<file path="config.mk">
export PLATFORM = asap7
export DESIGN_NAME = ecg_bitstream_packer_flat
export DESIGN_NICKNAME = d
export VERILOG_FILES = /design/src/rtl/ecg_bitstream_packer_pkg.sv /design/src/rtl/ecg_bitstream_packer_if.sv /design/src/rtl/ecg_bitstream_packer_aligner.sv /design/src/rtl/ecg_bitstream_packer.sv /design/src/flat_wrapper.sv
export SDC_FILE = /design/constraint.sdc
export NUM_CORES = 1
export LEC_CHECK = 0
export ABC_AREA = 1
export BUFFER_PORTS_ARGS = -buffer_cell BUFx2_ASAP7_75t_R
export CAP_MARGIN = 30
export CORE_MARGIN = 1.2
export CORE_UTILIZATION = 62
export CORNER = TC
export DETAILED_ROUTE_END_ITERATION = 6
export PLACE_DENSITY = 0.95
export SYNTH_ARGS = -nofsm -noshare
export SYNTH_HDL_FRONTEND = slang
export SYNTH_HIERARCHICAL = 1
export SYNTH_MINIMUM_KEEP_SIZE = 0
export SYNTH_SLANG_ARGS = --single-unit
</file>
<file path="constraint.sdc">
# times in ps, capacitances in fF
create_clock -name clk -period 600 [get_ports clk]
set_input_delay 30 -clock clk [delete_from_list [all_inputs] [get_ports clk]]
set_output_delay 30 -clock clk [all_outputs]
set_load 1 [all_outputs]
</file>
<file path="src/rtl/ecg_bitstream_packer_pkg.sv">
`default_nettype none
// ============================================================================
// Module   : ecg_bitstream_packer_pkg
// Brief    : Shared types, default sizes and width helpers for the ECG packer
// Revision : 1.0 - initial release
// ============================================================================
package ecg_bitstream_packer_pkg;

  typedef enum logic [0:0] {
    ST_ACCUM = 1'b0,
    ST_FLUSH = 1'b1
  } state_t;

  localparam int C_MAX_CHUNK = 50;
  localparam int C_OUT_WIDTH = 32;

  function automatic int size_width(input int max_chunk);
    return $clog2(max_chunk + 1);
  endfunction

  function automatic int fill_width(input int out_width, input int max_chunk);
    return $clog2(out_width + max_chunk + 1);
  endfunction

  function automatic int bits_width(input int out_width);
    return $clog2(out_width + 1);
  endfunction

endpackage
`default_nettype wire

</file>
<file path="src/rtl/ecg_bitstream_packer_if.sv">
`default_nettype none
// ============================================================================
// Module   : ecg_bitstream_packer_if
// Brief    : Chunk-in / word-out handshake bundle for the ECG bitstream packer
// Revision : 1.0 - initial release
// ============================================================================
interface ecg_bitstream_packer_if
  import ecg_bitstream_packer_pkg::*;
#(
  parameter int MAX_CHUNK = C_MAX_CHUNK,
  parameter int OUT_WIDTH = C_OUT_WIDTH
) ();

  localparam int SZW = size_width(MAX_CHUNK);
  localparam int OBW = bits_width(OUT_WIDTH);

  logic                 in_valid;
  logic                 in_ready;
  logic [MAX_CHUNK-1:0] in_data;
  logic [SZW-1:0]       in_size;
  logic                 in_last;
  logic                 out_valid;
  logic                 out_ready;
  logic [OUT_WIDTH-1:0] out_data;
  logic [OBW-1:0]       out_bits;
  logic                 out_last;

  modport slave (
    input  in_valid, in_data, in_size, in_last, out_ready,
    output in_ready, out_valid, out_data, out_bits, out_last
  );

  modport master (
    output in_valid, in_data, in_size, in_last, out_ready,
    input  in_ready, out_valid, out_data, out_bits, out_last
  );

endinterface
`default_nettype wire

</file>
<file path="src/rtl/ecg_bitstream_packer_aligner.sv">
`default_nettype none
// ============================================================================
// Module   : ecg_bit_aligner
// Brief    : Places a chunk directly after the filled MSBs of the accumulator
// Revision : 1.0 - initial release
// ============================================================================
module ecg_bit_aligner
  import ecg_bitstream_packer_pkg::*;
#(
  parameter int MAX_CHUNK = C_MAX_CHUNK,
  parameter int OUT_WIDTH = C_OUT_WIDTH,
  localparam int AW  = OUT_WIDTH + MAX_CHUNK,
  localparam int SZW = size_width(MAX_CHUNK),
  localparam int FW  = fill_width(OUT_WIDTH, MAX_CHUNK)
) (
  input  wire logic [AW-1:0]        acc,
  input  wire logic [FW-1:0]        fill,
  input  wire logic [MAX_CHUNK-1:0] chunk,
  input  wire logic [SZW-1:0]       size,
  output logic      [AW-1:0]        acc_next,
  output logic      [FW-1:0]        fill_next
);

  localparam logic [FW-1:0] c_aw = FW'(AW);

  logic [FW-1:0] w_size_ext;
  logic [FW-1:0] w_shift;
  logic [AW-1:0] w_chunk_ext;
  logic [AW-1:0] w_mask;
  logic [AW-1:0] w_placed;

  assign w_size_ext  = FW'(size);
  assign w_chunk_ext = {{OUT_WIDTH{1'b0}}, chunk};
  // A zero size shifts the all-ones mask out completely, appending nothing.
  assign w_mask      = {AW{1'b1}} >> (c_aw - w_size_ext);
  assign w_shift     = c_aw - fill - w_size_ext;
  assign w_placed    = (w_chunk_ext & w_mask) << w_shift;
  assign acc_next    = acc | w_placed;
  assign fill_next   = fill + w_size_ext;

endmodule
`default_nettype wire

</file>
<file path="src/rtl/ecg_bitstream_packer.sv">
`default_nettype none
// ============================================================================
// Module   : ecg_bitstream_packer
// Brief    : Packs variable-size ECG chunks into MSB-first fixed-width words
// Revision : 1.0 - initial release
// ============================================================================
module ecg_bitstream_packer
  import ecg_bitstream_packer_pkg::*;
#(
  parameter int MAX_CHUNK = C_MAX_CHUNK,
  parameter int OUT_WIDTH = C_OUT_WIDTH
) (
  input  wire logic              clk,
  input  wire logic              rst,
  ecg_bitstream_packer_if.slave  bus,
  output logic                   err_oversize,
  output logic [7:0]             drop_count,
  output logic [15:0]            word_count
);

  localparam int AW  = OUT_WIDTH + MAX_CHUNK;
  localparam int SZW = size_width(MAX_CHUNK);
  localparam int FW  = fill_width(OUT_WIDTH, MAX_CHUNK);
  localparam int OBW = bits_width(OUT_WIDTH);

  localparam logic [FW-1:0]  c_ow_fill  = FW'(OUT_WIDTH);
  localparam logic [SZW-1:0] c_max_size = SZW'(MAX_CHUNK);

  state_t          r_state, w_state_nxt;
  logic [AW-1:0]   r_acc, w_acc_nxt, w_app_acc;
  logic [FW-1:0]   r_fill, w_fill_nxt, w_app_fill;
  logic            r_err;
  logic [7:0]      r_drop;
  logic [15:0]     r_words;

  logic            w_in_ready;
  logic            w_out_valid;
  logic            w_final;
  logic            w_accept;
  logic            w_xfer;
  logic            w_oversize;

  ecg_bit_aligner #(
    .MAX_CHUNK (MAX_CHUNK),
    .OUT_WIDTH (OUT_WIDTH)
  ) u_aligner (
    .acc       (r_acc),
    .fill      (r_fill),
    .chunk     (bus.in_data),
    .size      (bus.in_size),
    .acc_next  (w_app_acc),
    .fill_next (w_app_fill)
  );

  // Ready and valid are mutually exclusive, so accept and transfer never coincide.
  assign w_in_ready  = (r_state == ST_ACCUM) && (r_fill < c_ow_fill);
  assign w_out_valid = (r_state == ST_FLUSH) || (r_fill >= c_ow_fill);
  assign w_final     = (r_state == ST_FLUSH) && (r_fill <= c_ow_fill);
  assign w_accept    = bus.in_valid && w_in_ready;
  assign w_xfer      = w_out_valid && bus.out_ready;
  assign w_oversize  = bus.in_size > c_max_size;

  assign bus.in_ready  = w_in_ready;
  assign bus.out_valid = w_out_valid;
  // Bits below fill are always zero, so the final word is padded for free.
  assign bus.out_data  = w_out_valid ? r_acc[AW-1 -: OUT_WIDTH] : '0;
  assign bus.out_last  = w_out_valid && w_final;

  always_comb begin
    bus.out_bits = '0;
    if (w_out_valid) begin
      bus.out_bits = w_final ? OBW'(r_fill) : OBW'(OUT_WIDTH);
    end
  end

  always_comb begin
    w_state_nxt = r_state;
    w_acc_nxt   = r_acc;
    w_fill_nxt  = r_fill;
    if (w_accept) begin
      if (!w_oversize) begin
        w_acc_nxt  = w_app_acc;
        w_fill_nxt = w_app_fill;
      end
      if (bus.in_last) begin
        w_state_nxt = ST_FLUSH;
      end
    end else if (w_xfer) begin
      if (w_final) begin
        w_acc_nxt   = '0;
        w_fill_nxt  = '0;
        w_state_nxt = ST_ACCUM;
      end else begin
        w_acc_nxt  = r_acc << OUT_WIDTH;
        w_fill_nxt = r_fill - c_ow_fill;
      end
    end
  end

  always_ff @(posedge clk) begin
    if (!rst) begin
      r_state <= ST_ACCUM;
      r_acc   <= '0;
      r_fill  <= '0;
      r_err   <= 1'b0;
      r_drop  <= '0;
      r_words <= '0;
    end else begin
      r_state <= w_state_nxt;
      r_acc   <= w_acc_nxt;
      r_fill  <= w_fill_nxt;
      r_err   <= w_accept && w_oversize;
      if (w_accept && w_oversize && (r_drop != 8'hFF)) begin
        r_drop <= r_drop + 8'd1;
      end
      if (w_xfer) begin
        r_words <= r_words + 16'd1;
      end
    end
  end

  assign err_oversize = r_err;
  assign drop_count   = r_drop;
  assign word_count   = r_words;

endmodule
`default_nettype wire

</file>
<file path="src/flat_wrapper.sv">
// flat-port wrapper written by rule: the top's interface ports become plain ports
module ecg_bitstream_packer_flat import ecg_bitstream_packer_pkg::*;
#(
  parameter int MAX_CHUNK = C_MAX_CHUNK,
  parameter int OUT_WIDTH = C_OUT_WIDTH
)
  (clk, rst, err_oversize, drop_count, word_count, bus_in_valid, bus_in_data, bus_in_size, bus_in_last, bus_out_ready, bus_in_ready, bus_out_valid, bus_out_data, bus_out_bits, bus_out_last);
  ecg_bitstream_packer_if #(.MAX_CHUNK(MAX_CHUNK), .OUT_WIDTH(OUT_WIDTH)) bus_i ();
  input  wire logic clk;
  input  wire logic rst;
  output logic err_oversize;
  output logic [7:0] drop_count;
  output logic [15:0] word_count;
  input wire logic [$bits(bus_i.in_valid)-1:0] bus_in_valid;
  input wire logic [$bits(bus_i.in_data)-1:0] bus_in_data;
  input wire logic [$bits(bus_i.in_size)-1:0] bus_in_size;
  input wire logic [$bits(bus_i.in_last)-1:0] bus_in_last;
  input wire logic [$bits(bus_i.out_ready)-1:0] bus_out_ready;
  output wire logic [$bits(bus_i.in_ready)-1:0] bus_in_ready;
  output wire logic [$bits(bus_i.out_valid)-1:0] bus_out_valid;
  output wire logic [$bits(bus_i.out_data)-1:0] bus_out_data;
  output wire logic [$bits(bus_i.out_bits)-1:0] bus_out_bits;
  output wire logic [$bits(bus_i.out_last)-1:0] bus_out_last;
  assign bus_i.in_valid = bus_in_valid;
  assign bus_i.in_data = bus_in_data;
  assign bus_i.in_size = bus_in_size;
  assign bus_i.in_last = bus_in_last;
  assign bus_i.out_ready = bus_out_ready;
  assign bus_in_ready = bus_i.in_ready;
  assign bus_out_valid = bus_i.out_valid;
  assign bus_out_data = bus_i.out_data;
  assign bus_out_bits = bus_i.out_bits;
  assign bus_out_last = bus_i.out_last;
  ecg_bitstream_packer #(.MAX_CHUNK(MAX_CHUNK), .OUT_WIDTH(OUT_WIDTH)) u_core (.clk(clk), .rst(rst), .bus(bus_i), .err_oversize(err_oversize), .drop_count(drop_count), .word_count(word_count));
endmodule
</file>
=== Yosys cells after proc, flatten, opt, wreduce, memory -nomap -nowiden ===
Index checks and enable logic that the tools add are counted.

* $add $sub $neg: 7
* Order comparisons: 4
* Eq/ne operators: 3
* Shift operators: 2
* Multiplexer cells: 15
* Bitwise logic cells: 3
* Reduce and logical (&&, ||, !) cells: 12

{| class="wikitable"
|+ Operators by type and width
! operator !! count
|-
| 2-to-1 mux 82 bit || 4
|-
| AND 50 x 82 -> 82 bit || 1
|-
| bitwise OR 82 bit || 1
|-
| left shift 82 x 7 -> 82 bit || 1
|-
| right shift 82 x 7 -> 82 bit (first input constant) || 1
|-
| 2-to-1 mux 32 bit || 1
|-
| 2-to-1 mux 7 bit || 4
|-
| adder 16 x 1 -> 16 bit (second input constant) || 1
|-
| 2-to-1 mux 6 bit || 2
|-
| adder 8 x 1 -> 8 bit (second input constant) || 1
|-
| != test 8 bit (second input constant) || 1
|-
| adder 7 x 6 -> 7 bit || 1
|-
| >= comparator 7 x 6 -> 1 bit (second input constant) || 1
|-
| less-or-equal comparator 7 x 6 -> 1 bit (second input constant) || 1
|-
| logical AND 1 bit || 7
|-
| < comparator 7 x 6 -> 1 bit (second input constant) || 1
|-
| subtractor 7 x 6 -> 7 bit || 1
|-
| subtractor 7 x 6 -> 7 bit (first input constant) || 1
|-
| subtractor 7 x 6 -> 7 bit (second input constant) || 1
|-
| subtractor 7 bit (first input constant) || 1
|-
| greater-than comparator 6 bit (second input constant) || 1
|-
| 2-to-1 mux 1 bit || 4
|-
| != test 2 bit (second input constant) || 2
|-
| nonzero test 2 bit || 2
|-
| other kinds (4) || 4
|}

* Register bits after elaboration: 115
* Logic and storage cells: 52

=== Longest topological paths before layout ===
Gate-level depths: netlist of the first run.

* Word-level depth: 7
* Gate-level depth with buffers: 19
* Gate-level depth less buffers: 19

=== By module ===
The synthesis of the first run kept the hierarchy.

{| class="wikitable"
|+ By module, submodules not included
! module !! instances !! cells an instance !! area each (sq um)
|-
| ecg_bit_aligner || 1 || 1,107 || 116.830
|-
| ecg_bitstream_packer || 1 || 748 || 92.014
|}

=== Least setup slack after synthesis of the first run ===
Ideal clock, no wire load.

* Path type: reg-to-reg
* Start point: register u_core.r_fill[0]
* End point: register u_core.r_acc[39]
* Library setup time: 21.5 ps
* Arrival: 495.8 ps
* Path slack: 82.7 ps
* Stages on the path, launching flop included: 20
* Path buffers: 1
* Period minus slack after synthesis: 517.3 ps
* Cell sequence: DFFHQNx1 -> INVx1 -> NOR2x2 -> FAx1 -> OR2x2 -> FAx1 -> INVx1 -> FAx1 -> INVx1 -> FAx1 -> XOR2x2 -> XNOR2x2 -> NOR2x1 -> AND2x2 -> BUFx2 -> AO21x1 -> AO31x2 -> NAND2x1 -> OA21x2 -> AOI21x1

* Cells in the longest elaborated chain, start to end: 6

{| class="wikitable"
|+ RTL lines
! what !! RTL line !! text
|-
| start, declared || ecg_bitstream_packer.sv:31 || <nowiki>logic [FW-1:0] r_fill, w_fill_nxt, w_app_fill;</nowiki>
|-
| start signal, assigned || ecg_bitstream_packer.sv:111 || <nowiki>r_fill <= w_fill_nxt;</nowiki>
|-
| subtractor 7 bit || ecg_bitstream_packer_aligner.sv:36 || <nowiki>assign w_shift = c_aw - fill - w_size_ext;</nowiki>
|-
| subtractor 7 x 6 -> 7 bit || ecg_bitstream_packer_aligner.sv:36 ||
|-
| left shift 82 x 7 -> 82 bit || ecg_bitstream_packer_aligner.sv:37 || <nowiki>assign w_placed = (w_chunk_ext & w_mask) << w_shift;</nowiki>
|-
| bitwise OR 82 bit || ecg_bitstream_packer_aligner.sv:38 || <nowiki>assign acc_next = acc | w_placed;</nowiki>
|-
| net u_core.w_app_acc[39] || ecg_bitstream_packer.sv:30 || <nowiki>logic [AW-1:0] r_acc, w_acc_nxt, w_app_acc;</nowiki>
|-
| 2-to-1 mux 82 bit || ecg_bitstream_packer.sv:81 || <nowiki>if (!w_oversize) begin</nowiki>
|-
| 2-to-1 mux 82 bit || ecg_bitstream_packer.sv:80 || <nowiki>if (w_accept) begin</nowiki>
|-
| end signal, assigned || ecg_bitstream_packer.sv:110 || <nowiki>r_acc <= w_acc_nxt;</nowiki>
|-
| end, declared || ecg_bitstream_packer.sv:30 ||
|}

The timed path passes the listed nets, and every way through them passes these cells. The select of a mux whose other input is x is not followed.
A chain may end at the register's enable or synchronous reset.

=== Worst setup path after layout of the first run ===
* Start point: register u_core.r_fill[0]
* End point: register u_core.r_acc[43]

Same word-level chain as after synthesis.

==> impl_metrics.tcl, run 1 <==
set metrics [dict create \
    run_status "finished, final reports clean" \
    routabilityCongestion 0.641 \
    io_pins 127 \
    h-tree-depth 4 \
    via_per_inst 8.34 \
    ys_types 36 \
    cts.sinks 115 \
    setup_tns_ps 0 \
    grt_overflow 0 \
    vias 17200 \
    vdd_drop_max_v 0.00715 \
    synth_top_flop_cell "DFFHQNx1" \
    final_common_cell "AOI21x1" \
    crit_required_ps 673 \
    core_area_um2 331 \
    die-area_um2 431 \
    ant_nets 0 \
    ctsRootBufferMaster "BUFx4" \
    syn_nets 1922 \
    fillCellCount 1475 \
    start_util_pct 63.1 \
    path_max_fanout 23 \
    worstSetupPathType "register to register" \
    clk_pin_slew_ps 16 \
    route.detailed.drc 0 \
    drt_iter0_drc 345 \
    layout_min_cycle_time_ps 578 \
    layout_common_cells "AOI21x1 (338), OAI21x1 (297), NOR2x1 (195), NAND2x1 (194), INVx1 (183)" \
    relSlewSlack_pct 28.7 \
    hp-class "primary input to register" \
    die_height_um 20.8 \
    dp.final_hpwl_um 3960 \
    hp-start "rst" \
    drt-wirelength-per-cell_um 2.45 \
    detailedRoute.firstPassIterationCount 4 \
    worstPathArrival_ps 651 \
    hold_viol_final 0 \
    fin_crit_sh_pct 96.3 \
    synth_top_area_share_pct 18.9 \
    timing.rr.start "u_core/r_fill[0]" \
    p_leak_nw 174 \
    portBuffers 126 \
    grtUsageTotal_pct 14.1 \
    syn_inst 1855 \
    yosysTopAreaCell "AOI21x1" \
    fmax_ghz 1.73 \
    cts_tree "done" \
    utilization_pct 66.6 \
    finalMaxSlewViolations 0 \
    synth_area_leaders "AOI21x1 (19%), OAI21x1 (17%), DFFHQNx1 (16%)" \
    die_w_um 20.8 \
    cp-start-kind "register" \
    ys_seq_elements 115 \
    endpoint_kind "register" \
    yosysWarnings 34 \
    setup_viol 0 \
    seqCellArea_um2 33.5 \
    grt_pass1_vias 15300 \
    num_rows 67 \
    syn_area_per_cell_um2 0.113 \
    skew_ps 5.28 \
    multiInputGateArea_um2 155 \
    synthArstFlopShare_pct 0 \
    nets 1979 \
    cap_violations 0 \
    antennaDiodeCount 0 \
    clock_path_buffers 2 \
    ys_seq_area_share_pct 16.1 \
    crit_start "u_core/r_fill[0]" \
    grt_max_degree 69 \
    cts_made_buffers 17 \
    worstMarginPinSlew_ps 228 \
    netlist_area_um2 209 \
    grt_pass1_wl_um 7960 \
    drive_above_1_share_pct 17.4 \
    clk_latency_ps 85 \
    rsz0062_at_grt "no" \
    area_growth_pct 5.62 \
    powerDensity_mw_per_mm2 14700 \
    drt_wl_total_um 5050 \
]
-- synthesized netlist by cell type, types with 11 or more instances --
cell / n
OA21x2: 32
BUFx6f: 11
AND3x1: 46
NOR2x1: 195
OAI21x1: 297
NOR3x1: 28
NAND2x1: 194
BUFx3: 34
NAND3x1: 60
AO21x1: 84
AND2x2: 47
AOI22x1: 32
BUFx2: 68
DFFHQNx1: 115
XOR2x2: 16
INVx1: 187
AOI21x1: 338
-- final timing paths --
path	endpoint	slack (ps)	cells past startpoint
max	u_core/r_acc[43]	22	19
min	u_core/drop_count[1]	6	3
max reg2reg	u_core/r_acc[43]	22	19
min reg2reg	u_core/word_count[3]	57	1
-- flip-flops by register name (all words and copies together), names as in the netlist --
register             flops
u_core/r_acc            82
u_core/r_state           1
u_core/err_oversize      1
u_core/r_fill            7
u_core/word_count       16
u_core/drop_count        8
-- final cells by class --
type / count / share of cell area [%]
clock buffers: 21 / 1.86
clock inverters: 11 / 0.509
inverters: 196 / 4.02
multi-input cells: 1415 / 70.2
flip-flops and latches: 115 / 15.2
well taps: 134 / 1.77
repair buffers: 167 / 6.40
-- critical path: stages (launching register included) --
cell and delay (ps):
DFFHQNx1 56, INVx1 33, NOR2x2 26, FAx1 25, OR2x2 29, FAx1 17, INVx1 17, FAx1 19
INVx1 17, FAx1 53, BUFx6f 38, INVx1 48, NOR2x1 28, AND2x2 42, AND3x1 28, NOR2x1 13
OAI21x1 13, NAND2x1 16, OA21x2 27, AOI21x1 10
-- routing by layer --
layer / wire (µm) / track usage [%] / up-vias
M1: - / - / 6332
M2: 1620 / 32.4 / 9126
M3: 2520 / 28.9 / 1531
M4: 734 / 3.32 / 181
M5: 176 / 3.56 / 2
M6: 0 / 0 / 0
M7: 0 / 0 / -
-- cell families (layout without fill, tap and decap cells) --
logic type,Yosys count,after routing,share of synthesized area (%)
simple gates,599,599,28.6
fa+ha+maj,6,6,0.586
buf+inv,325,395,9.75
compound gates,790,790,43.4
xor+xnor,20,20,1.54
flops,115,115,16.1
-- where the power goes --
group          switching [mW]  total [mW]  internal (mW)
Sequential             0.0388       0.380          0.341
Clock                   0.114       0.266          0.151
Combinational            1.77        2.59          0.826
-- metrics by stage --
step / hold WS, ps / instance area [µm²] / std cells / power [mW] / worst slack, ps
global route: 2.84 / 221 / 2059 / 3.32 / 2.94
detailed placement: 57.8 / 215 / 2023 / 2.92 / 38.7
global placement: 57.4 / 215 / 2022 / 2.88 / 42.5
finish: 5.54 / 221 / 2059 / 3.24 / 22.1
CTS: 0.357 / 221 / 2059 / 3.19 / 28.1
floorplan: 40.0 / 209 / 1855 / 2.64 / 82.7
-- timing repair --
| item | 4_1_cts | 5_1_grt |
|---|---|---|
| endpoints found under the hold margin | 4 | 0 |
| endpoints found under the setup margin | 0 | 0 |
| setup buffers | 0 | 0 |
| hold buffers | 4 | 0 |
| gates resized for setup | 0 | 0 |
Power figures use the tool's default switching activity.
==> run 2: changes to the inputs <==
Settings changed: ABC_AREA 1 to not set.
==> impl_metrics.tcl, run 2 <==
set metrics [dict create \
    vias 17700 \
    area_growth_pct 5.36 \
    fillCellCount 1362 \
    vdd_drop_max_v 0.00530 \
    crit_required_ps 671 \
    yosysMostFrequentCell "AO21x1" \
    synthArstFlopShare_pct 0 \
    path_max_fanout 21 \
    r2r_cells 17 \
    power_frac_comb_pct 71.3 \
    synth_top_flop_cell "DFFHQNx1" \
    synth_top_area_share_pct 18.3 \
    endpoint_kind "register" \
    core_area_um2 291 \
    finalMaxSlewViolations 0 \
    worstSetupPathType "register to register" \
    worstMarginPinSlew_ps 281 \
    layout_min_cycle_time_ps 588 \
    r2r-end "u_core/r_acc[55]" \
    die_height_um 19.6 \
    worstPathArrival_ps 660 \
    powerDensity_mw_per_mm2 11000 \
    nets 1758 \
    intPower_mw 1.18 \
    timing.rr.start "u_core/r_fill[0]" \
    run_status "finished, final reports clean" \
    seqCellArea_um2 33.5 \
    grt_pass1_wl_um 7890 \
    cp-start-kind "register" \
    setup_tns_ps 0 \
    detailedRoute.firstPassIterationCount 6 \
    clkPwrFrac_pct 13.9 \
    io_pins 127 \
    fin_crit_sh_pct 98.1 \
    h-tree-depth 4 \
    yosysWarnings 34 \
    yosysTopAreaCell "DFFHQNx1" \
    start_util_pct 62.9 \
    relSlewSlack_pct 12.1 \
    fin_area_um2 193 \
    ys_seq_elements 115 \
    route.detailed.drc 0 \
    synth_area_leaders "DFFHQNx1 (18%), AO21x1 (9.5%), AND2x2 (7.8%)" \
    grt_max_degree 84 \
    skew_ps 7.05 \
    ys_seq_area_share_pct 18.3 \
    grt_pass1_vias 15200 \
    grtUsageTotal_pct 15.7 \
    postPlaceCellArea_um2 187 \
    reg2reg_slack_ps 12 \
    ctsRootBufferMaster "BUFx4" \
    min_to "u_core/word_count[5]" \
    drt-wirelength-per-cell_um 2.86 \
    syn_inst 1673 \
    largest_reg_flops 82 \
    clock_path_buffers 2 \
    regMostFlops "u_core/r_acc" \
    via_per_inst 9.69 \
    die_w_um 19.6 \
    hp-class "primary input to register" \
    portBuffers 126 \
    total_power_mw 2.12 \
    p_leak_nw 175 \
    antennaDiodeCount 0 \
    drt_wl_total_um 5240 \
    layout_common_cells "AO21x1 (199), AND2x2 (160), INVx1 (157), BUFx2 (129), OA21x2 (127)" \
    ant_nets 0 \
    drt_iter0_drc 814 \
    drive_above_1_share_pct 41.9 \
    hold_depth 2 \
    clk_pin_slew_ps 14 \
    syn_area_per_cell_um2 0.110 \
    post-place-ws_ps 2.47 \
    num_rows 63 \
    cts_made_buffers 17 \
    die-area_um2 384 \
    netlist_area_um2 183 \
    fmax_ghz 1.70 \
    worst_slack_ps 11.6 \
    switchingPower_mw 0.936 \
    routabilityCongestion 0.652 \
    cap_violations 0 \
    hp-start "rst" \
    grt_overflow 0 \
    clk_latency_ps 85 \
    cts.sinks 115 \
    pwr-share-seq_pct 14.8 \
    placed_cells 1795 \
    multiInputGateArea_um2 130 \
    syn_nets 1740 \
    rsz0062_at_grt "no" \
    final_common_cell "AO21x1" \
    dp.final_hpwl_um 3700 \
    setup_viol 0 \
    hold_viol_final 0 \
    synth_common_cells "AO21x1 (199), AND2x2 (163), INVx1 (159), BUFx2 (137), OA21x2 (127)" \
    ys_types 48 \
    instances_no_fill 1829 \
    cts_tree "done" \
    swShare_pct 44.2 \
]
==> run 2: logic make-up after synthesis <==
| logic type | count (synthesis) | synth area share [%] |
|---|---|---|
| adder cells (fa/ha/maj) | 10 | 0.955 |
| flip-flops | 115 | 18.3 |
| AND/OR/NAND/NOR | 525 | 25.9 |
| buffers and inverters | 324 | 10.8 |
| AO/OA/AOI/OAI | 680 | 42.3 |
| XOR/XNOR | 19 | 1.68 |
==> run 2: power by group through the flow <==
stage	clock network (mW)	logic, mW	registers (mW)
2_1_floorplan	0	1.27	0.317
3_3_place_gp	0	1.42	0.320
3_5_place_dp	0	1.44	0.321
4_1_cts	0.293	1.45	0.314
5_1_grt	0.301	1.53	0.315
6_report	0.294	1.51	0.314
==> run 2: timing repair <==
action,CTS,global route
gates resized for setup,1,8
setup buffers,0,2
pin swaps,0,1
setup endpoints to repair,1,28
hold buffers,1,0
endpoints found under the hold margin,1,0
==> run 2: routing by layer <==
metal | vias to the layer above | global-route usage [%] | routed length, µm
M1 | 6176 | - | -
M3 | 2445 | 30.5 | 2440
M6 | 0 | 0 | 6
M5 | 10 | 5.22 | 290
M7 | - | 0 | 0
M2 | 8729 | 35.9 | 1400
M4 | 369 | 4.85 | 1100
==> run 2: cell type report <==
class,count,area share (%)
tap,126,1.90
clock buffer,28,2.88
timing repair buffer,162,6.64
multi-input combinational,1234,67.4
inverter,161,3.69
clock inverter,3,0.136
sequential,115,17.4
==> run 2: worst max path at each step <==
stage | from | end | slack, ps
after floorplan | bus_in_size[1] | u_core/r_acc[77] | 27
after global placement | u_core/r_fill[0] | u_core/r_acc[37] | 23
after detailed placement | u_core/r_fill[0] | u_core/r_acc[37] | 2
after CTS | u_core/r_fill[0] | u_core/r_acc[80] | 6
after global routing | u_core/r_fill[0] | u_core/r_acc[32] | 0.3
final | u_core/r_fill[0] | u_core/r_acc[55] | 12
==> run 2: metrics by stage <==
| stage | utilization, % | hold WS, ps |
|---|---|---|
| after floorplan | - | 53.0 |
| after global placement | 64.1 | 56.6 |
| after detailed placement | 64.1 | 58.7 |
| after CTS | 66.2 | 1.04 |
| after global routing | 66.3 | 2.63 |
| final | 66.3 | 4.68 |
==> run 2: critical path, cell delays in order (launching register included) <==
cell and delay [ps]:
DFFHQNx1 64, INVx2 19, OR2x2 29, INVx1 14, FAx1 18, OR2x2 29, FAx1 21, INVx1 18
FAx1 24, INVx1 19, FAx1 28, XNOR2x2 42, XNOR2x2 45, AND2x2 59, BUFx3 47, AO221x1 38
AO32x1 26, OA211x2 28
==> run 3: changes to the inputs <==
Settings changed: REMOVE_ABC_BUFFERS set to 1.
==> impl_metrics.tcl, run 3 (synthesis gave the netlist of run 2 again) <==
set metrics [dict create \
    slowest_delay_ps 60 \
    h-tree-depth 4 \
    drt-wirelength-per-cell_um 2.78 \
    setup_tns_ps 0 \
    utilization_pct 66.6 \
    p_leak_nw 176 \
    worstSetupPathType "register to register" \
    path_max_fanout 17 \
    drt-m2-wl_um 1380 \
    portBuffers 126 \
    pwr-share-seq_pct 14.9 \
    routabilityCongestion 0.646 \
    r2r_cells 19 \
    cp-start-kind "register" \
    switchingPower_mw 0.922 \
    intPower_mw 1.19 \
    core_area_um2 291 \
    skew_ps 5.54 \
    die-area_um2 384 \
    min_to "u_core/r_state" \
    final_common_cell "AO21x1" \
    hp-class "primary input to register" \
    nets 1766 \
    drt_iter0_drc 765 \
    endpoint_kind "register" \
    crit_family "compound AO/OA/AOI/OAI gates" \
    relSlewSlack_pct 35.7 \
    crit_top_cell "INVx1" \
    timing.rr.start "u_core/r_fill[0]" \
    vdd_drop_max_v 0.00472 \
    die_height_um 19.6 \
    drive_above_1_share_pct 42.0 \
    clk_latency_ps 85 \
    power_frac_comb_pct 70.8 \
    finalMaxSlewViolations 0 \
    rsz0062_at_grt "no" \
    detailedRoute.firstPassIterationCount 6 \
    powerDensity_mw_per_mm2 10900 \
    grt_pass1_vias 15000 \
    critical_path.slowest_cell "DFFHQNx1" \
    dr_wl_m4_um 1000 \
    total_power_mw 2.11 \
    ctsRootBufferMaster "BUFx4" \
    crit_chain "INVx1 > OR2x2 > INVx1 > FAx1 > OR2x2 > FAx1 > INVx1 > FAx1 > INVx1 > FAx1 > XNOR2x2 > XNOR2x2 > BUFx3 > AND2x2 > AO221x1 > INVx1 > OA211x2 > AO21x1 > AOI21x1" \
    regMostFlops "u_core/r_acc" \
    grtUsageTotal_pct 15.2 \
    area_growth_pct 5.78 \
    crit_required_ps 666 \
    setup_viol 0 \
    route.detailed.drc 0 \
    cts_tree "done" \
    hold_viol_final 0 \
    run_status "finished, final reports clean" \
    drt_wl_total_um 5110 \
    antennaDiodeCount 0 \
    hp-start "bus_in_last" \
    cp.buffers_inverters 6 \
    cts_made_buffers 17 \
    layout_common_cells "AO21x1 (199), AND2x2 (162), INVx1 (158), BUFx2 (128), OA21x2 (127)" \
    reg2reg_slack_ps 17 \
    fillCellCount 1375 \
    start_util_pct 62.9 \
    fmax_ghz 1.72 \
    clock_path_buffers 2 \
    dp.final_hpwl_um 3580 \
    wl_m3_um 2470 \
    hold_depth 4 \
    cts.sinks 115 \
    r2r-end "u_core/r_acc[39]" \
    grt_max_degree 84 \
    vias 17500 \
    cap_violations 0 \
    clkPwrFrac_pct 14.3 \
    largest_reg_flops 82 \
    clk_pin_slew_ps 15 \
    fin_crit_sh_pct 97.1 \
    grt_pass1_wl_um 7720 \
    ant_nets 0 \
    grt_overflow 0 \
    path_depth 19 \
    hold_slack_ps 7.41 \
    num_rows 63 \
    die_w_um 19.6 \
    layout_min_cycle_time_ps 583 \
    worstMarginPinSlew_ps 206 \
    via_per_inst 9.51 \
    worstPathArrival_ps 649 \
    io_pins 127 \
    swShare_pct 43.6 \
]
[run 3: what timing repair did]
item | 4_1_cts | 5_1_grt
setup buffers | 0 | 4
endpoints found under the setup margin | 0 | 8
hold buffers | 1 | 0
gates resized for setup | 0 | 1
hold endpoints to repair | 1 | 0
[run 3: routing by layer]
layer	vias up	GRT usage, %	share of wire [%]
M7	-	0	0
M6	0	0	0.14
M5	10	4.15	4.8
M4	334	5.28	20
M3	2263	31.2	48
M2	8681	33.2	27
M1	6191	-	-
[run 3: worst max-delay path by stage]
stage                           startpoint                to  slack, ps
final                     u_core/r_fill[0]  u_core/r_acc[39]         17
after global placement    u_core/r_fill[0]  u_core/r_acc[80]         28
after global routing      u_core/r_fill[0]  u_core/r_acc[39]        0.1
after floorplan           u_core/r_fill[0]  u_core/r_acc[66]      -1102
after CTS                 u_core/r_fill[0]  u_core/r_acc[80]         15
after detailed placement  u_core/r_fill[0]  u_core/r_acc[80]         20
[run 3: cell type report]
type	count	area [µm²]	area share (%)
multi-input cells	1234	130	67.1
well taps	126	3.67	1.90
inverters	161	7.10	3.66
clock inverters	3	0.219	0.113
clock buffers	28	5.83	3.01
repair buffers	170	13.5	6.96
flip-flops and latches	115	33.5	17.3
[run 3: worst register-to-register path, delay by kind of cell, from the launching register on]
| family | cells | stage delay (ps) |
|---|---|---|
| flops | 1 | 60 |
| simple gates | 3 | 105 |
| fa+ha+maj | 4 | 89 |
| buf+inv | 6 | 107 |
| compound gates | 4 | 117 |
| xor+xnor | 2 | 86 |
[run 3: power groups by stage]
stage | registers, mW | logic, mW | clock network, mW
after floorplan | 0.318 | 1.23 | 0
after global placement | 0.320 | 1.42 | 0
after detailed placement | 0.320 | 1.44 | 0
after CTS | 0.314 | 1.44 | 0.301
after global routing | 0.316 | 1.52 | 0.309
final | 0.314 | 1.50 | 0.303
[run 3: stage by stage]
stage	area [µm²]	setup slack [ps]	instances
6_report	194	17.3	1837
5_1_grt	194	0.104	1837
4_1_cts	193	15.3	1833
3_5_place_dp	187	19.8	1801
3_3_place_gp	187	28.1	1801
2_1_floorplan	170	-1102	1510
